[src/rtl/pipe_hazard_ctrl.sv]
// pipe_hazard_ctrl: pipeline hazard controller for a short in-order pipe.
// Detects load-use hazards and taken branches. Drives the PC and pipeline
// register enables, and the flush controls. HALT holds the pipe until resume.
// All outputs are registered Moore outputs decoded from the next state.
// Optional feature: define PIPE_STALL_COUNTER_EN to count STALL/HALT cycles
// in stall_count, which saturates at 8'hFF. Without it, stall_count is 0.
//
// Handshake note: there is no valid/ready pair on this block. branch_taken
// and resume are single-cycle level inputs sampled at the rising edge. resume
// is only honoured while the block is in HALT.
module pipe_hazard_ctrl #(
  parameter int         FLUSH_LEN = 2,        // legal 1..7
  parameter logic [2:0] OP_LOAD   = 3'b011,
  parameter logic [2:0] OP_HALT   = 3'b111
) (
  input  logic       clock,
  input  logic       reset,
  input  logic [2:0] id_op,
  input  logic [2:0] id_a,
  input  logic [2:0] id_b,
  input  logic [2:0] ex_op,
  input  logic [2:0] ex_a,
  input  logic       branch_taken,
  input  logic       resume,
  output logic       pc_en,
  output logic       ifid_en,
  output logic       idex_en,
  output logic       ifid_flush,
  output logic       idex_flush,
  output logic [1:0] state,
  output logic [7:0] stall_count
);

  localparam logic [1:0] ST_RUN   = 2'b00;
  localparam logic [1:0] ST_STALL = 2'b01;
  localparam logic [1:0] ST_FLUSH = 2'b10;
  localparam logic [1:0] ST_HALT  = 2'b11;

  localparam logic [2:0] FLUSH_INIT = 3'(FLUSH_LEN - 1);

  logic [1:0] state_q, state_d;
  logic [2:0] cnt_q, cnt_d;
  logic       pc_en_q, pc_en_d;
  logic       ifid_en_q, ifid_en_d;
  logic       idex_en_q, idex_en_d;
  logic       ifid_flush_q, ifid_flush_d;
  logic       idex_flush_q, idex_flush_d;
  logic       load_use;

  // A load in EX whose destination feeds either decode source.
  assign load_use = (ex_op == OP_LOAD) && ((ex_a == id_a) || (ex_a == id_b));

  // Next-state and flush-counter logic. Branches only count from RUN.
  always_comb begin
    state_d = state_q;
    cnt_d   = cnt_q;
    case (state_q)
      ST_RUN: begin
        if (branch_taken) begin
          state_d = ST_FLUSH;
          cnt_d   = FLUSH_INIT;
        end else if (load_use) begin
          state_d = ST_STALL;
        end else if (id_op == OP_HALT) begin
          state_d = ST_HALT;
        end
      end
      ST_STALL: state_d = ST_RUN;
      ST_FLUSH: begin
        if (cnt_q == 3'd0) state_d = ST_RUN;
        else               cnt_d   = cnt_q - 3'd1;
      end
      ST_HALT: begin
        if (resume) state_d = ST_RUN;
      end
      default: state_d = ST_RUN;
    endcase
  end

  // Output decode from the next state. Only these four combinations exist.
  always_comb begin
    pc_en_d      = 1'b1;
    ifid_en_d    = 1'b1;
    idex_en_d    = 1'b1;
    ifid_flush_d = 1'b0;
    idex_flush_d = 1'b0;
    case (state_d)
      ST_STALL: begin
        pc_en_d      = 1'b0;
        ifid_en_d    = 1'b0;
        idex_flush_d = 1'b1;
      end
      ST_FLUSH: begin
        ifid_flush_d = 1'b1;
        idex_flush_d = 1'b1;
      end
      ST_HALT: begin
        pc_en_d   = 1'b0;
        ifid_en_d = 1'b0;
        idex_en_d = 1'b0;
      end
      default: ;
    endcase
  end

  // State, counter and output registers; reset returns to RUN.
  always_ff @(posedge clock) begin
    if (reset) begin
      state_q      <= ST_RUN;
      cnt_q        <= 3'd0;
      pc_en_q      <= 1'b1;
      ifid_en_q    <= 1'b1;
      idex_en_q    <= 1'b1;
      ifid_flush_q <= 1'b0;
      idex_flush_q <= 1'b0;
    end else begin
      state_q      <= state_d;
      cnt_q        <= cnt_d;
      pc_en_q      <= pc_en_d;
      ifid_en_q    <= ifid_en_d;
      idex_en_q    <= idex_en_d;
      ifid_flush_q <= ifid_flush_d;
      idex_flush_q <= idex_flush_d;
    end
  end

  assign state      = state_q;
  assign pc_en      = pc_en_q;
  assign ifid_en    = ifid_en_q;
  assign idex_en    = idex_en_q;
  assign ifid_flush = ifid_flush_q;
  assign idex_flush = idex_flush_q;

`ifdef PIPE_STALL_COUNTER_EN
  logic [7:0] stall_cnt_q, stall_cnt_d;

  // Count each cycle that the registered state is STALL or HALT. Stop at 8'hFF.
  always_comb begin
    stall_cnt_d = stall_cnt_q;
    if (((state_d == ST_STALL) || (state_d == ST_HALT)) && (stall_cnt_q != 8'hFF))
      stall_cnt_d = stall_cnt_q + 8'd1;
  end

  // Stall counter register.
  always_ff @(posedge clock) begin
    if (reset) stall_cnt_q <= 8'h00;
    else       stall_cnt_q <= stall_cnt_d;
  end

  assign stall_count = stall_cnt_q;
`else
  assign stall_count = 8'h00;
`endif

endmodule

[config.mk]
export PLATFORM = ihp-sg13g2
export DESIGN_NAME = pipe_hazard_ctrl
export DESIGN_NICKNAME = d
export VERILOG_FILES = /design/src/rtl/pipe_hazard_ctrl.sv
export SDC_FILE = /design/constraint.sdc
export NUM_CORES = 1
export LEC_CHECK = 0
export BUFFER_PORTS_ARGS = -buffer_cell sg13g2_buf_2
export CORE_AREA = 25 25 88 91
export DETAILED_ROUTE_END_ITERATION = 7
export DIE_AREA = 0 0 113 116
export GPL_ROUTABILITY_DRIVEN = 0
export PLACE_DENSITY = 0.51
export SLEW_MARGIN = 20
export SYNTH_ARGS = -nofsm -noshare
export SYNTH_HDL_FRONTEND = slang
export SYNTH_SLANG_ARGS = --single-unit
[constraint.sdc]
create_clock -name clock -period 1 [get_ports clock]
set_clock_uncertainty 0.2 [all_clocks]
set_input_delay 0.05 -clock clock [delete_from_list [all_inputs] [get_ports clock]]
set_output_delay 0.05 -clock clock [all_outputs]
set_load 0.1 [all_outputs]
==> results of run 1 <==
==> final cells by class <==
| type | instances | area [sq um] | area share |
|---|---|---|---|
| clock buffers | 3 | 27.22 | 0.01838 |
| clock inverters | 1 | 5.443 | 0.003676 |
| inverters | 3 | 18.14 | 0.01225 |
| multi-input cells | 40 | 466.3 | 0.3150 |
| flip-flops and latches | 9 | 446.3 | 0.3015 |
| tie cells | 17 | 123.4 | 0.08333 |
| repair buffers | 41 | 393.7 | 0.2659 |
==> metal layers <==
metal	track usage	wire length [um]	vias up	part of all wire
Metal2	0.05907	1164	236	0.46
Metal3	0.04871	1332	6	0.53
Metal5	0	0	-	0
Metal1	-	-	295	-
Metal4	0	21	0	0.0083
==> stage by stage <==
| stage | power (mW) | setup WS (ns) | hold WS, ns | setup TNS, ns | std cells |
|---|---|---|---|---|---|
| 3_3_place_gp | 0.7757 | -0.05398 | 0.09611 | -0.1657 | 102 |
| 3_5_place_dp | 0.7755 | -0.08193 | 0.09714 | -0.2540 | 102 |
| 2_1_floorplan | 0.7146 | -0.1191 | -0.09728 | -0.3926 | 78 |
| 4_1_cts | 0.9200 | -0.008330 | -0.05927 | -0.008330 | 107 |
| 5_1_grt | 0.9787 | -0.07714 | -0.02333 | -0.3357 | 114 |
| 6_report | 0.9333 | -0.01821 | -0.01382 | -0.01821 | 114 |
==> final timing paths <==
path             from  endpoint  cells past startpoint
max          state[1]  cnt_q[0]                      5
max reg2reg  state[1]  cnt_q[0]                      5
min             reset  state[1]                      4
min reg2reg  cnt_q[2]  cnt_q[2]                      2
==> state kept, by name (all words and copies together) (netlist names) <==
name        cells
idex_en         1
ifid_en         1
cnt_q           3
ifid_flush      1
idex_flush      1
state           2
==> logic make-up (layout without fill, tap and decap cells) <==
| family | after synthesis | after routing | share of synthesized area |
|---|---|---|---|
| xor gates and xnor gates | 6 | 6 | 0.08923 |
| AOI/OAI and AO/OA | 9 | 9 | 0.09473 |
| other | 2 | 17 | 0.01487 |
| buffers and inverters | 12 | 48 | 0.08365 |
| DFF | 9 | 9 | 0.4517 |
| and+or+nand+nor | 25 | 25 | 0.2658 |
==> report_power, final <==
group          switching [mW]  total [mW]  internal, mW
sequential             0.0131       0.518         0.505
clock                  0.0789       0.142        0.0626
combinational           0.187       0.273        0.0865
total                   0.279       0.933         0.654
==> critical path: stages, from the launching register on <==
cell and delay (ns):
sg13g2_dfrbpq_2 0.23, sg13g2_nor2_2 0.05, sg13g2_or2_1 0.12, sg13g2_or2_1 0.13
sg13g2_or2_1 0.12, sg13g2_a21oi_2 0.05
==> timing repair <==
item / CTS / global route
pin swaps: 0 / 3
setup buffers: 1 / 3
endpoints found under the setup margin: 2 / 7
endpoints found under the hold margin: 6 / 5
resized for setup: 1 / 3
==> cell usage in the layout, fill, tap and decap left out, types with 2 or more instances in the layout <==
master	n
sg13g2_nor4_2	3
sg13g2_buf_1	12
sg13g2_a22oi_1	2
sg13g2_inv_1	3
sg13g2_or2_1	3
sg13g2_dfrbpq_2	3
sg13g2_o21ai_1	3
sg13g2_a21o_1	2
sg13g2_dfrbpq_1	6
sg13g2_buf_2	27
sg13g2_xor2_1	6
sg13g2_tiehi	9
sg13g2_nand2_1	3
sg13g2_dlygate4sd3_1	4
sg13g2_tielo	8
sg13g2_nor2_1	3
sg13g2_and2_1	2
sg13g2_nand3b_1	2
==> synth_stat cells <==
master,number,share of area
sg13g2_a21o_1,2,0.026
sg13g2_buf_1,9,0.067
sg13g2_or2_1,3,0.028
sg13g2_dfrbpq_1,9,0.45
sg13g2_and2_1,2,0.019
sg13g2_xor2_1,6,0.089
sg13g2_nor3_1,2,0.019
sg13g2_tielo,1,0.0074
sg13g2_nor4_1,2,0.022
sg13g2_tiehi,1,0.0074
sg13g2_nor2_1,4,0.030
sg13g2_nor2b_1,1,0.0093
sg13g2_nand2b_1,1,0.0093
sg13g2_a22oi_1,2,0.022
sg13g2_a21oi_1,2,0.019
sg13g2_nand3b_1,2,0.026
sg13g2_or3_1,1,0.013
sg13g2_inv_1,3,0.017
sg13g2_nor4_2,2,0.045
sg13g2_nand3_1,1,0.0093
sg13g2_or4_1,1,0.015
sg13g2_o21ai_1,3,0.028
sg13g2_nand2_1,3,0.022
==> impl_metrics.xml, run 1 <==
<?xml version="1.0" encoding="UTF-8"?>
<metrics>
  <group name="clocking">
    <metric name="cts_max_level" unit="">1</metric>
    <metric name="clk_latency" unit="ns">0.16</metric>
    <metric name="ctsRootBufferMaster" unit="">sg13g2_buf_2</metric>
    <metric name="cts.reportedPaths.clkPinSlew" unit="ns">0.06</metric>
    <metric name="tritoncts" unit="">built</metric>
    <metric name="clock_path_buffers" unit="">2</metric>
    <metric name="cts_num_sinks" unit="">9</metric>
    <metric name="cts_buffers" unit="">3</metric>
  </group>
  <group name="route">
    <metric name="drt_iter0_markers" unit="">34</metric>
    <metric name="wl_per_cell" unit="um">22.09</metric>
    <metric name="vias" unit="">537</metric>
    <metric name="via_per_inst" unit="">4.711</metric>
    <metric name="finalWirelength" unit="um">2518</metric>
    <metric name="drt_antenna_net_count" unit="">0</metric>
    <metric name="detail_route.drc_violations" unit="">0</metric>
    <metric name="firstDrtPassIters" unit="">4</metric>
  </group>
  <group name="critical_path">
    <metric name="worst-endpoint-required" unit="ns">0.84</metric>
    <metric name="crit_arrival" unit="ns">0.86</metric>
    <metric name="worst_setup_path_end_kind" unit="">flop</metric>
    <metric name="reg2reg_slack" unit="ns">-0.02</metric>
    <metric name="crit_path_start_kind" unit="">flop</metric>
    <metric name="criticalPathCategory" unit="">reg -&gt; reg</metric>
    <metric name="worst-path-max-fanout" unit="">6</metric>
  </group>
  <group name="floorplanning">
    <metric name="floorplan.core_area" unit="sq um">4010</metric>
    <metric name="die_height" unit="um">116</metric>
    <metric name="floorplan.rows" unit="">17</metric>
    <metric name="tapcell.inserted" unit="">0</metric>
    <metric name="num_io_pins" unit="">34</metric>
    <metric name="die_area" unit="sq um">13110</metric>
    <metric name="die_w" unit="um">113</metric>
    <metric name="initial_core_util" unit="">0.2434</metric>
  </group>
  <group name="min_path">
    <metric name="hold_path_class" unit="">in -&gt; reg</metric>
  </group>
  <group name="status">
    <metric name="status" unit="">complete, but fails checks</metric>
    <metric name="violated_checks" unit="">negative hold slack, negative setup slack</metric>
  </group>
  <group name="finish">
    <metric name="fillCellCount" unit="">274</metric>
    <metric name="final_util" unit="">0.3692</metric>
    <metric name="design.final.nets" unit="">134</metric>
    <metric name="drive_above_1_share" unit="">0.3333</metric>
    <metric name="antennaDiodeCount" unit="">0</metric>
    <metric name="growth_of_design_area_from_synthesis_to_finish" unit="%">51.67</metric>
    <metric name="stdcell_area" unit="sq um">1481</metric>
  </group>
  <group name="synthesis">
    <metric name="synth_sequential_area_ratio" unit="">0.4517</metric>
    <metric name="netlist-cell-type-count" unit="">23</metric>
    <metric name="synthesized_cell_area" unit="sq um">976.1</metric>
    <metric name="yosys_warnings" unit="">1</metric>
    <metric name="synth_cells" unit="">63</metric>
    <metric name="synth_area_per_cell" unit="sq um">15.49</metric>
    <metric name="ys_seq_elements" unit="">9</metric>
  </group>
  <group name="sta">
    <metric name="min_period_over_period" unit="">1.018</metric>
    <metric name="fmaxAchievable" unit="GHz">0.9821</metric>
    <metric name="timing.final.max_slew_violations" unit="">0</metric>
    <metric name="max_slew.worst_pin.slew" unit="ns">0.2199</metric>
    <metric name="worst_setup_slack_after_layout" unit="ns">-0.01821</metric>
    <metric name="grt_setup_unrepaired" unit="">yes</metric>
    <metric name="drv_fanout" unit="">0</metric>
    <metric name="finalSetupViolCount" unit="">1</metric>
    <metric name="hold-worst-slack" unit="ns">-0.01382</metric>
    <metric name="final-hold-violation-count" unit="">1</metric>
    <metric name="slew_headroom" unit="">0.9123</metric>
    <metric name="final.min_clock_period" unit="ns">1.018</metric>
  </group>
  <group name="placed_design">
    <metric name="detailed_place_hpwl" unit="um">2133</metric>
    <metric name="placedInstanceArea" unit="sq um">1326</metric>
    <metric name="numPortBuffers" unit="">25</metric>
  </group>
  <group name="power_and_ir_drop">
    <metric name="power_per_cell_area" unit="nW/um^2">630.4</metric>
    <metric name="irDropWorstVdd" unit="mV">2.188</metric>
    <metric name="leakagePower" unit="nW">162.8</metric>
  </group>
  <group name="global_route">
    <metric name="globalRoute.totalOverflow" unit="">0</metric>
    <metric name="grt_pass1_vias" unit="">558</metric>
    <metric name="grt_max_degree" unit="">7</metric>
    <metric name="first_pass_grt_wire_length" unit="um">3643</metric>
    <metric name="combined_global_route_utilization_of_all_metal_layers" unit="">0.02677</metric>
    <metric name="number_of_antenna_violations_at_the_first_check_in_global_routing" unit="">0</metric>
  </group>
  <group name="run">
    <metric name="max_cap_viol_count" unit="">0</metric>
  </group>
</metrics>
No activity file was read; power rests on OpenSTA's default activity.
==> inputs of run 2 (changes only) <==
- BUFFER_PORTS_ARGS: -buffer_cell sg13g2_buf_2 -> -buffer_cell sg13g2_buf_4
- PLACE_DENSITY: 0.51 -> 0.49
- clock period: 1 -> 1.2 ns (I/O delays scaled with it)
==> run 2 against run 1 <==
Net effect: the run now ends clean; critical path depth up 2; clock power decreased by 19%; total power shrank 18%; non-clock buffer count is 13 lower; highest routed layer unchanged; via count down 16%; final cell count decreased by 11%; clock-buffer cell count stayed put.
==> impl_metrics.xml, run 2 (same netlist as run 1, synthesis figures left out) <==
<?xml version="1.0" encoding="UTF-8"?>
<metrics>
  <group name="status">
    <metric name="status" unit="">complete, no violations</metric>
  </group>
  <group name="sta">
    <metric name="fmaxAchievable" unit="GHz">0.8836</metric>
    <metric name="final.min_clock_period" unit="ns">1.132</metric>
    <metric name="finalSetupViolCount" unit="">0</metric>
    <metric name="timing.final.max_slew_violations" unit="">0</metric>
    <metric name="max_slew.worst_pin.slew" unit="ns">0.1899</metric>
    <metric name="drv_fanout" unit="">0</metric>
    <metric name="fin_setup_tns" unit="ns">0</metric>
    <metric name="grt_setup_unrepaired" unit="">no</metric>
    <metric name="worst_setup_slack_after_layout" unit="ns">0.06823</metric>
    <metric name="min_period_over_period" unit="">0.9431</metric>
    <metric name="slew_headroom" unit="">0.9243</metric>
    <metric name="final-hold-violation-count" unit="">0</metric>
  </group>
  <group name="finish">
    <metric name="growth_of_design_area_from_synthesis_to_finish" unit="%">49.44</metric>
    <metric name="top_library_cells_by_usage_in_the_layout_fill_and_taps_aside" unit="">sg13g2_buf_4 (25), sg13g2_tiehi (9), sg13g2_tielo (8)</metric>
    <metric name="largest_register_ffs" unit="">3</metric>
    <metric name="layout_commonest_cell" unit="">sg13g2_buf_4</metric>
    <metric name="regArea" unit="sq um">444.5</metric>
    <metric name="drive_above_1_share" unit="">0.3168</metric>
    <metric name="design.final.nets" unit="">121</metric>
    <metric name="area_of_the_multi_input_gates" unit="sq um">439.1</metric>
    <metric name="antennaDiodeCount" unit="">0</metric>
    <metric name="fillCellCount" unit="">268</metric>
    <metric name="registers.top_by_ff_count" unit="">cnt_q</metric>
  </group>
  <group name="clocking">
    <metric name="cts_max_level" unit="">1</metric>
    <metric name="cts_num_sinks" unit="">9</metric>
    <metric name="cts.reportedPaths.clkPinSlew" unit="ns">0.06</metric>
    <metric name="cts_buffers" unit="">3</metric>
    <metric name="clk_latency" unit="ns">0.16</metric>
    <metric name="tritoncts" unit="">built</metric>
    <metric name="clock_path_buffers" unit="">2</metric>
    <metric name="ctsRootBufferMaster" unit="">sg13g2_buf_2</metric>
    <metric name="cts_setup_buffers" unit="">0</metric>
  </group>
  <group name="min_path">
    <metric name="holdCritStartpoint" unit="">resume</metric>
    <metric name="hold_path_class" unit="">in -&gt; reg</metric>
    <metric name="holdPathEnd" unit="">idex_en</metric>
    <metric name="hold-path-cell-count" unit="">4</metric>
  </group>
  <group name="power_and_ir_drop">
    <metric name="power_per_cell_area" unit="nW/um^2">525.0</metric>
    <metric name="leakagePower" unit="nW">165.9</metric>
    <metric name="irDropWorstVdd" unit="mV">1.977</metric>
  </group>
  <group name="critical_path">
    <metric name="worst-path-max-fanout" unit="">3</metric>
    <metric name="reg2reg_depth" unit="">5</metric>
    <metric name="crit_top_cell" unit="">sg13g2_or2_1</metric>
    <metric name="worst-endpoint-required" unit="ns">1.04</metric>
    <metric name="criticalPathCategory" unit="">in -&gt; reg</metric>
    <metric name="crit_path_cell_chain" unit="">dlygate4sd3_1 -&gt; buf_4 -&gt; nor2_1 -&gt; or2_1 -&gt; or2_1 -&gt; or2_1 -&gt; a21oi_1</metric>
    <metric name="r2r_start" unit="">state[1]</metric>
    <metric name="cpPeakStageDelay" unit="ns">0.36</metric>
    <metric name="crit_path_start_kind" unit="">input pin</metric>
    <metric name="timing.critical_path.slowest_stage_cell" unit="">sg13g2_dlygate4sd3_1</metric>
    <metric name="crit_arrival" unit="ns">0.97</metric>
    <metric name="r2r_end" unit="">idex_en</metric>
    <metric name="worst_setup_path_end_kind" unit="">flop</metric>
    <metric name="reg2reg_slack" unit="ns">0.15</metric>
  </group>
  <group name="placed_design">
    <metric name="post-place-ws" unit="ns">0.09899</metric>
    <metric name="detailed_place_hpwl" unit="um">2027</metric>
    <metric name="numPortBuffers" unit="">25</metric>
  </group>
  <group name="route">
    <metric name="via_per_inst" unit="">4.475</metric>
    <metric name="firstDrtPassIters" unit="">2</metric>
    <metric name="finalWirelength" unit="um">2262</metric>
    <metric name="wl_per_cell" unit="um">22.40</metric>
    <metric name="vias" unit="">452</metric>
    <metric name="drt_iter0_markers" unit="">30</metric>
    <metric name="detail_route.drc_violations" unit="">0</metric>
    <metric name="drt_antenna_net_count" unit="">0</metric>
  </group>
  <group name="floorplanning">
    <metric name="die_height" unit="um">116</metric>
    <metric name="die_w" unit="um">113</metric>
    <metric name="initial_core_util" unit="">0.2434</metric>
    <metric name="num_io_pins" unit="">34</metric>
    <metric name="floorplan.core_area" unit="sq um">4010</metric>
    <metric name="tapcell.inserted" unit="">0</metric>
    <metric name="die_area" unit="sq um">13110</metric>
    <metric name="floorplan.rows" unit="">17</metric>
  </group>
  <group name="global_route">
    <metric name="globalRoute.totalOverflow" unit="">0</metric>
    <metric name="first_pass_grt_wire_length" unit="um">3520</metric>
    <metric name="grt_pass1_vias" unit="">538</metric>
    <metric name="number_of_antenna_violations_at_the_first_check_in_global_routing" unit="">0</metric>
    <metric name="grt_max_degree" unit="">7</metric>
    <metric name="combined_global_route_utilization_of_all_metal_layers" unit="">0.02583</metric>
  </group>
  <group name="run">
    <metric name="max_cap_viol_count" unit="">0</metric>
  </group>
</metrics>
run 2: cell types whose count changed in the layout (fill, tap and decap cells not counted), sizes merged:
cell	change
buf	-11
dlygate4sd3	-2
run 2: per-stage QoR:
step	hold slack [ns]	cell area [sq um]	std cells	total power, mW	utilization
floorplan	-0.08728	1089	78	0.5917	-
global placement	0.01705	1393	95	0.6535	0.3475
detailed placement	0.01438	1393	95	0.6525	0.3475
CTS	0.04389	1459	101	0.7724	0.3638
global route	0.06287	1459	101	0.7982	0.3638
finish	0.04099	1459	101	0.7659	0.3638
run 2: layout make-up:
class                      count  share of cell area
multi-input combinational     40              0.3010
clock inverter                 1            0.003731
tie                           17             0.08458
sequential                     9              0.3047
inverter                       3             0.01119
timing repair buffer          28              0.2761
clock buffer                   3             0.01866
run 2: worst max-delay path, delay by kind of cell:
kind | cells | cell delay [ns]
AOI/OAI and AO/OA | 1 | 0.06
buffers and inverters | 2 | 0.45
and+or+nand+nor | 4 | 0.41
run 2: timing repair:
action	in CTS	in global routing
hold buffers	2	0
hold endpoints to repair	7	0
resized for setup	0	0
run 2: how the worst max path moves through the flow:
stage | depth (start not counted) | slack (ns) | endpoint | from
finish | 7 | 0.07 | cnt_q[0] | branch_taken
global route | 7 | 0.01 | idex_en | branch_taken
CTS | 7 | 0.07 | idex_en | branch_taken
detailed placement | 6 | 0.1 | state[0] | ex_op[2]
global placement | 6 | 0.12 | state[0] | ex_op[2]
floorplan | 5 | 0.05 | cnt_q[0] | state[1]
run 2: report_power, final:
group	internal [mW]	switching, mW	total (mW)
combinational	0.0739	0.145	0.219
clock	0.0521	0.0630	0.115
sequential	0.421	0.0110	0.432
run 2: per-layer routing:
metal / up-vias / wire (um) / track usage
Metal1: 270 / - / -
Metal3: 2 / 1221 / 0.04899
Metal4: 0 / 22 / 0
Metal5: - / 0 / 0
Metal2: 180 / 1018 / 0.05450
==> inputs of run 3 (changes only) <==
- CELL_PAD_IN_SITES_DETAIL_PLACEMENT: unset -> 0
- CELL_PAD_IN_SITES_GLOBAL_PLACEMENT: unset -> 1
- GPL_ROUTABILITY_DRIVEN: 0 -> 1
- PLACE_DENSITY: 0.49 -> 0.63
==> run 3 against run 2 <==
Net effect: sequential cell count unchanged; setup slack better by 0.0099 ns; utilization unchanged; non-clock buffer count unchanged; die area unchanged; critical path type unchanged; largest cell class unchanged; largest power group unchanged; highest routed layer unchanged.
==> impl_metrics.xml, run 3 (same netlist as run 1, synthesis figures left out) <==
<?xml version="1.0" encoding="UTF-8"?>
<metrics>
  <group name="placed_design">
    <metric name="numPortBuffers" unit="">25</metric>
    <metric name="detailed_place_hpwl" unit="um">2090</metric>
    <metric name="placedInstanceArea" unit="sq um">1393</metric>
    <metric name="gp_routability_congestion" unit="">0.5462</metric>
  </group>
  <group name="route">
    <metric name="via_per_inst" unit="">4.475</metric>
    <metric name="drt_iter0_markers" unit="">14</metric>
    <metric name="firstDrtPassIters" unit="">2</metric>
    <metric name="route.metal3.wl" unit="um">1330</metric>
    <metric name="drt_antenna_net_count" unit="">0</metric>
    <metric name="wl_per_cell" unit="um">23.18</metric>
    <metric name="vias" unit="">452</metric>
    <metric name="routed-wl-metal4" unit="um">6</metric>
    <metric name="finalWirelength" unit="um">2341</metric>
    <metric name="detail_route.drc_violations" unit="">0</metric>
    <metric name="drt-metal2-wl" unit="um">1004</metric>
    <metric name="dr.max_layer_used" unit="">Metal4</metric>
  </group>
  <group name="global_route">
    <metric name="first_pass_grt_wire_length" unit="um">3499</metric>
    <metric name="grt_max_degree" unit="">7</metric>
    <metric name="combined_global_route_utilization_of_all_metal_layers" unit="">0.02599</metric>
    <metric name="globalRoute.totalOverflow" unit="">0</metric>
    <metric name="grt_pass1_vias" unit="">506</metric>
    <metric name="number_of_antenna_violations_at_the_first_check_in_global_routing" unit="">0</metric>
  </group>
  <group name="critical_path">
    <metric name="critical_path_buf_inv_count" unit="">2</metric>
    <metric name="timing.critical_path.slowest_stage_cell" unit="">sg13g2_dlygate4sd3_1</metric>
    <metric name="r2r_start" unit="">state[1]</metric>
    <metric name="worst-path-max-fanout" unit="">3</metric>
    <metric name="worst-endpoint-required" unit="ns">1.03</metric>
    <metric name="crit_path_start" unit="">branch_taken</metric>
    <metric name="crit_arrival" unit="ns">0.96</metric>
    <metric name="crit_path_cell_chain" unit="">dlygate4sd3_1 -&gt; buf_4 -&gt; nor2_1 -&gt; or2_1 -&gt; o21ai_1 -&gt; a21o_1 -&gt; nand2_1</metric>
    <metric name="cpPeakStageDelay" unit="ns">0.35</metric>
    <metric name="reg2reg_depth" unit="">5</metric>
    <metric name="reg2reg_slack" unit="ns">0.14</metric>
    <metric name="critPathTopFamily" unit="">buffers and inverters</metric>
    <metric name="r2r_end" unit="">idex_en</metric>
    <metric name="criticalPathCategory" unit="">in -&gt; reg</metric>
    <metric name="crit_path_start_kind" unit="">input pin</metric>
    <metric name="worst-path-stages" unit="">7</metric>
    <metric name="worst_setup_path_endpoint" unit="">idex_en</metric>
    <metric name="worst_setup_path_end_kind" unit="">flop</metric>
  </group>
  <group name="power_and_ir_drop">
    <metric name="irDropWorstVdd" unit="mV">3.059</metric>
    <metric name="total_switching_power" unit="mW">0.2203</metric>
    <metric name="leakagePower" unit="nW">165.5</metric>
    <metric name="switching_share" unit="">0.2873</metric>
    <metric name="sequentialPowerShare" unit="">0.563</metric>
    <metric name="power_per_cell_area" unit="nW/um^2">525.7</metric>
    <metric name="comb_power_share" unit="">0.285</metric>
    <metric name="clock_power_share" unit="">0.153</metric>
    <metric name="internal_power" unit="mW">0.5464</metric>
  </group>
  <group name="clocking">
    <metric name="cts_num_sinks" unit="">9</metric>
    <metric name="cts_max_level" unit="">1</metric>
    <metric name="ctsRootBufferMaster" unit="">sg13g2_buf_2</metric>
    <metric name="cts.reportedPaths.clkPinSlew" unit="ns">0.05</metric>
    <metric name="clock_path_buffers" unit="">2</metric>
    <metric name="clk_latency" unit="ns">0.16</metric>
    <metric name="tritoncts" unit="">built</metric>
    <metric name="cts_buffers" unit="">3</metric>
  </group>
  <group name="floorplanning">
    <metric name="die_area" unit="sq um">13110</metric>
    <metric name="floorplan.core_area" unit="sq um">4010</metric>
    <metric name="die_w" unit="um">113</metric>
    <metric name="num_io_pins" unit="">34</metric>
    <metric name="tapcell.inserted" unit="">0</metric>
    <metric name="floorplan.rows" unit="">17</metric>
    <metric name="initial_core_util" unit="">0.2434</metric>
    <metric name="die_height" unit="um">116</metric>
  </group>
  <group name="min_path">
    <metric name="hold_path_class" unit="">in -&gt; reg</metric>
  </group>
  <group name="sta">
    <metric name="final.min_clock_period" unit="ns">1.122</metric>
    <metric name="hold-worst-slack" unit="ns">0.04227</metric>
    <metric name="final-hold-violation-count" unit="">0</metric>
    <metric name="grt_setup_unrepaired" unit="">no</metric>
    <metric name="slew_headroom" unit="">0.9220</metric>
    <metric name="min_period_over_period" unit="">0.9349</metric>
    <metric name="fin_setup_tns" unit="ns">0</metric>
    <metric name="timing.final.max_slew_violations" unit="">0</metric>
    <metric name="max_slew.worst_pin.slew" unit="ns">0.1957</metric>
    <metric name="fmaxAchievable" unit="GHz">0.8914</metric>
    <metric name="finalSetupViolCount" unit="">0</metric>
    <metric name="drv_fanout" unit="">0</metric>
  </group>
  <group name="finish">
    <metric name="antennaDiodeCount" unit="">0</metric>
    <metric name="fillCellCount" unit="">270</metric>
    <metric name="drive_above_1_share" unit="">0.3168</metric>
    <metric name="design.final.nets" unit="">121</metric>
    <metric name="stdcell_area" unit="sq um">1459</metric>
    <metric name="layout_commonest_cell" unit="">sg13g2_buf_4</metric>
    <metric name="growth_of_design_area_from_synthesis_to_finish" unit="%">49.44</metric>
    <metric name="largest_register_ffs" unit="">3</metric>
    <metric name="top_library_cells_by_usage_in_the_layout_fill_and_taps_aside" unit="">sg13g2_buf_4 (25), sg13g2_tiehi (9), sg13g2_tielo (8)</metric>
    <metric name="registers.top_by_ff_count" unit="">cnt_q</metric>
  </group>
  <group name="status">
    <metric name="status" unit="">complete, no violations</metric>
  </group>
  <group name="run">
    <metric name="max_cap_viol_count" unit="">0</metric>
  </group>
</metrics>
[run 3: final cells by class]
type,count,area (sq um),area share
sequential,9,444.5,0.3047
multi-input combinational,40,439.1,0.3010
timing repair buffer,28,402.8,0.2761
tie,17,123.4,0.08458
clock buffer,3,27.22,0.01866
inverter,3,16.33,0.01119
clock inverter,1,5.443,0.003731
[run 3: power by group through the flow]
stage	clock network [mW]	registers, mW	logic, mW
after floorplan	0	0.485	0.107
after global placement	0	0.438	0.216
after detailed placement	0	0.438	0.215
after CTS	0.122	0.432	0.219
after global routing	0.135	0.433	0.232
final	0.117	0.432	0.218
[run 3: worst reg2reg max path: stages, from the launching register on]
cell	delay, ns
sg13g2_dfrbpq_2	0.23
sg13g2_inv_1	0.07
sg13g2_nor4_1	0.17
sg13g2_o21ai_1	0.10
sg13g2_a21o_1	0.13
sg13g2_nand2_1	0.04
[run 3: metal layers]
layer	up-vias	track usage
Metal1	269	-
Metal2	181	0.05134
Metal3	2	0.05207
Metal4	0	0
Metal5	-	0
[run 3: worst min-delay path by stage]
stage | from | endpoint | depth (start not counted)
3_5_place_dp | reset | cnt_q[0] | 2
2_1_floorplan | reset | cnt_q[0] | 1
6_report | id_op[1] | state[1] | 5
3_3_place_gp | reset | cnt_q[0] | 2
4_1_cts | resume | idex_en | 4
5_1_grt | resume | idex_en | 4
[run 3: timing repair]
item | in CTS | in global routing
hold endpoints to repair | 7 | 0
gates resized for setup | 0 | 0
setup buffers | 0 | 0
hold buffers | 2 | 0
[run 3: stage by stage]
stage | util | power (mW) | setup slack [ns] | instances
3_3_place_gp | 0.3475 | 0.6539 | 0.1249 | 95
4_1_cts | 0.3638 | 0.7729 | 0.07407 | 101
6_report | 0.3638 | 0.7669 | 0.07818 | 101
2_1_floorplan | - | 0.5917 | 0.05005 | 78
5_1_grt | 0.3638 | 0.7998 | 0.01073 | 101
3_5_place_dp | 0.3475 | 0.6528 | 0.08543 | 95
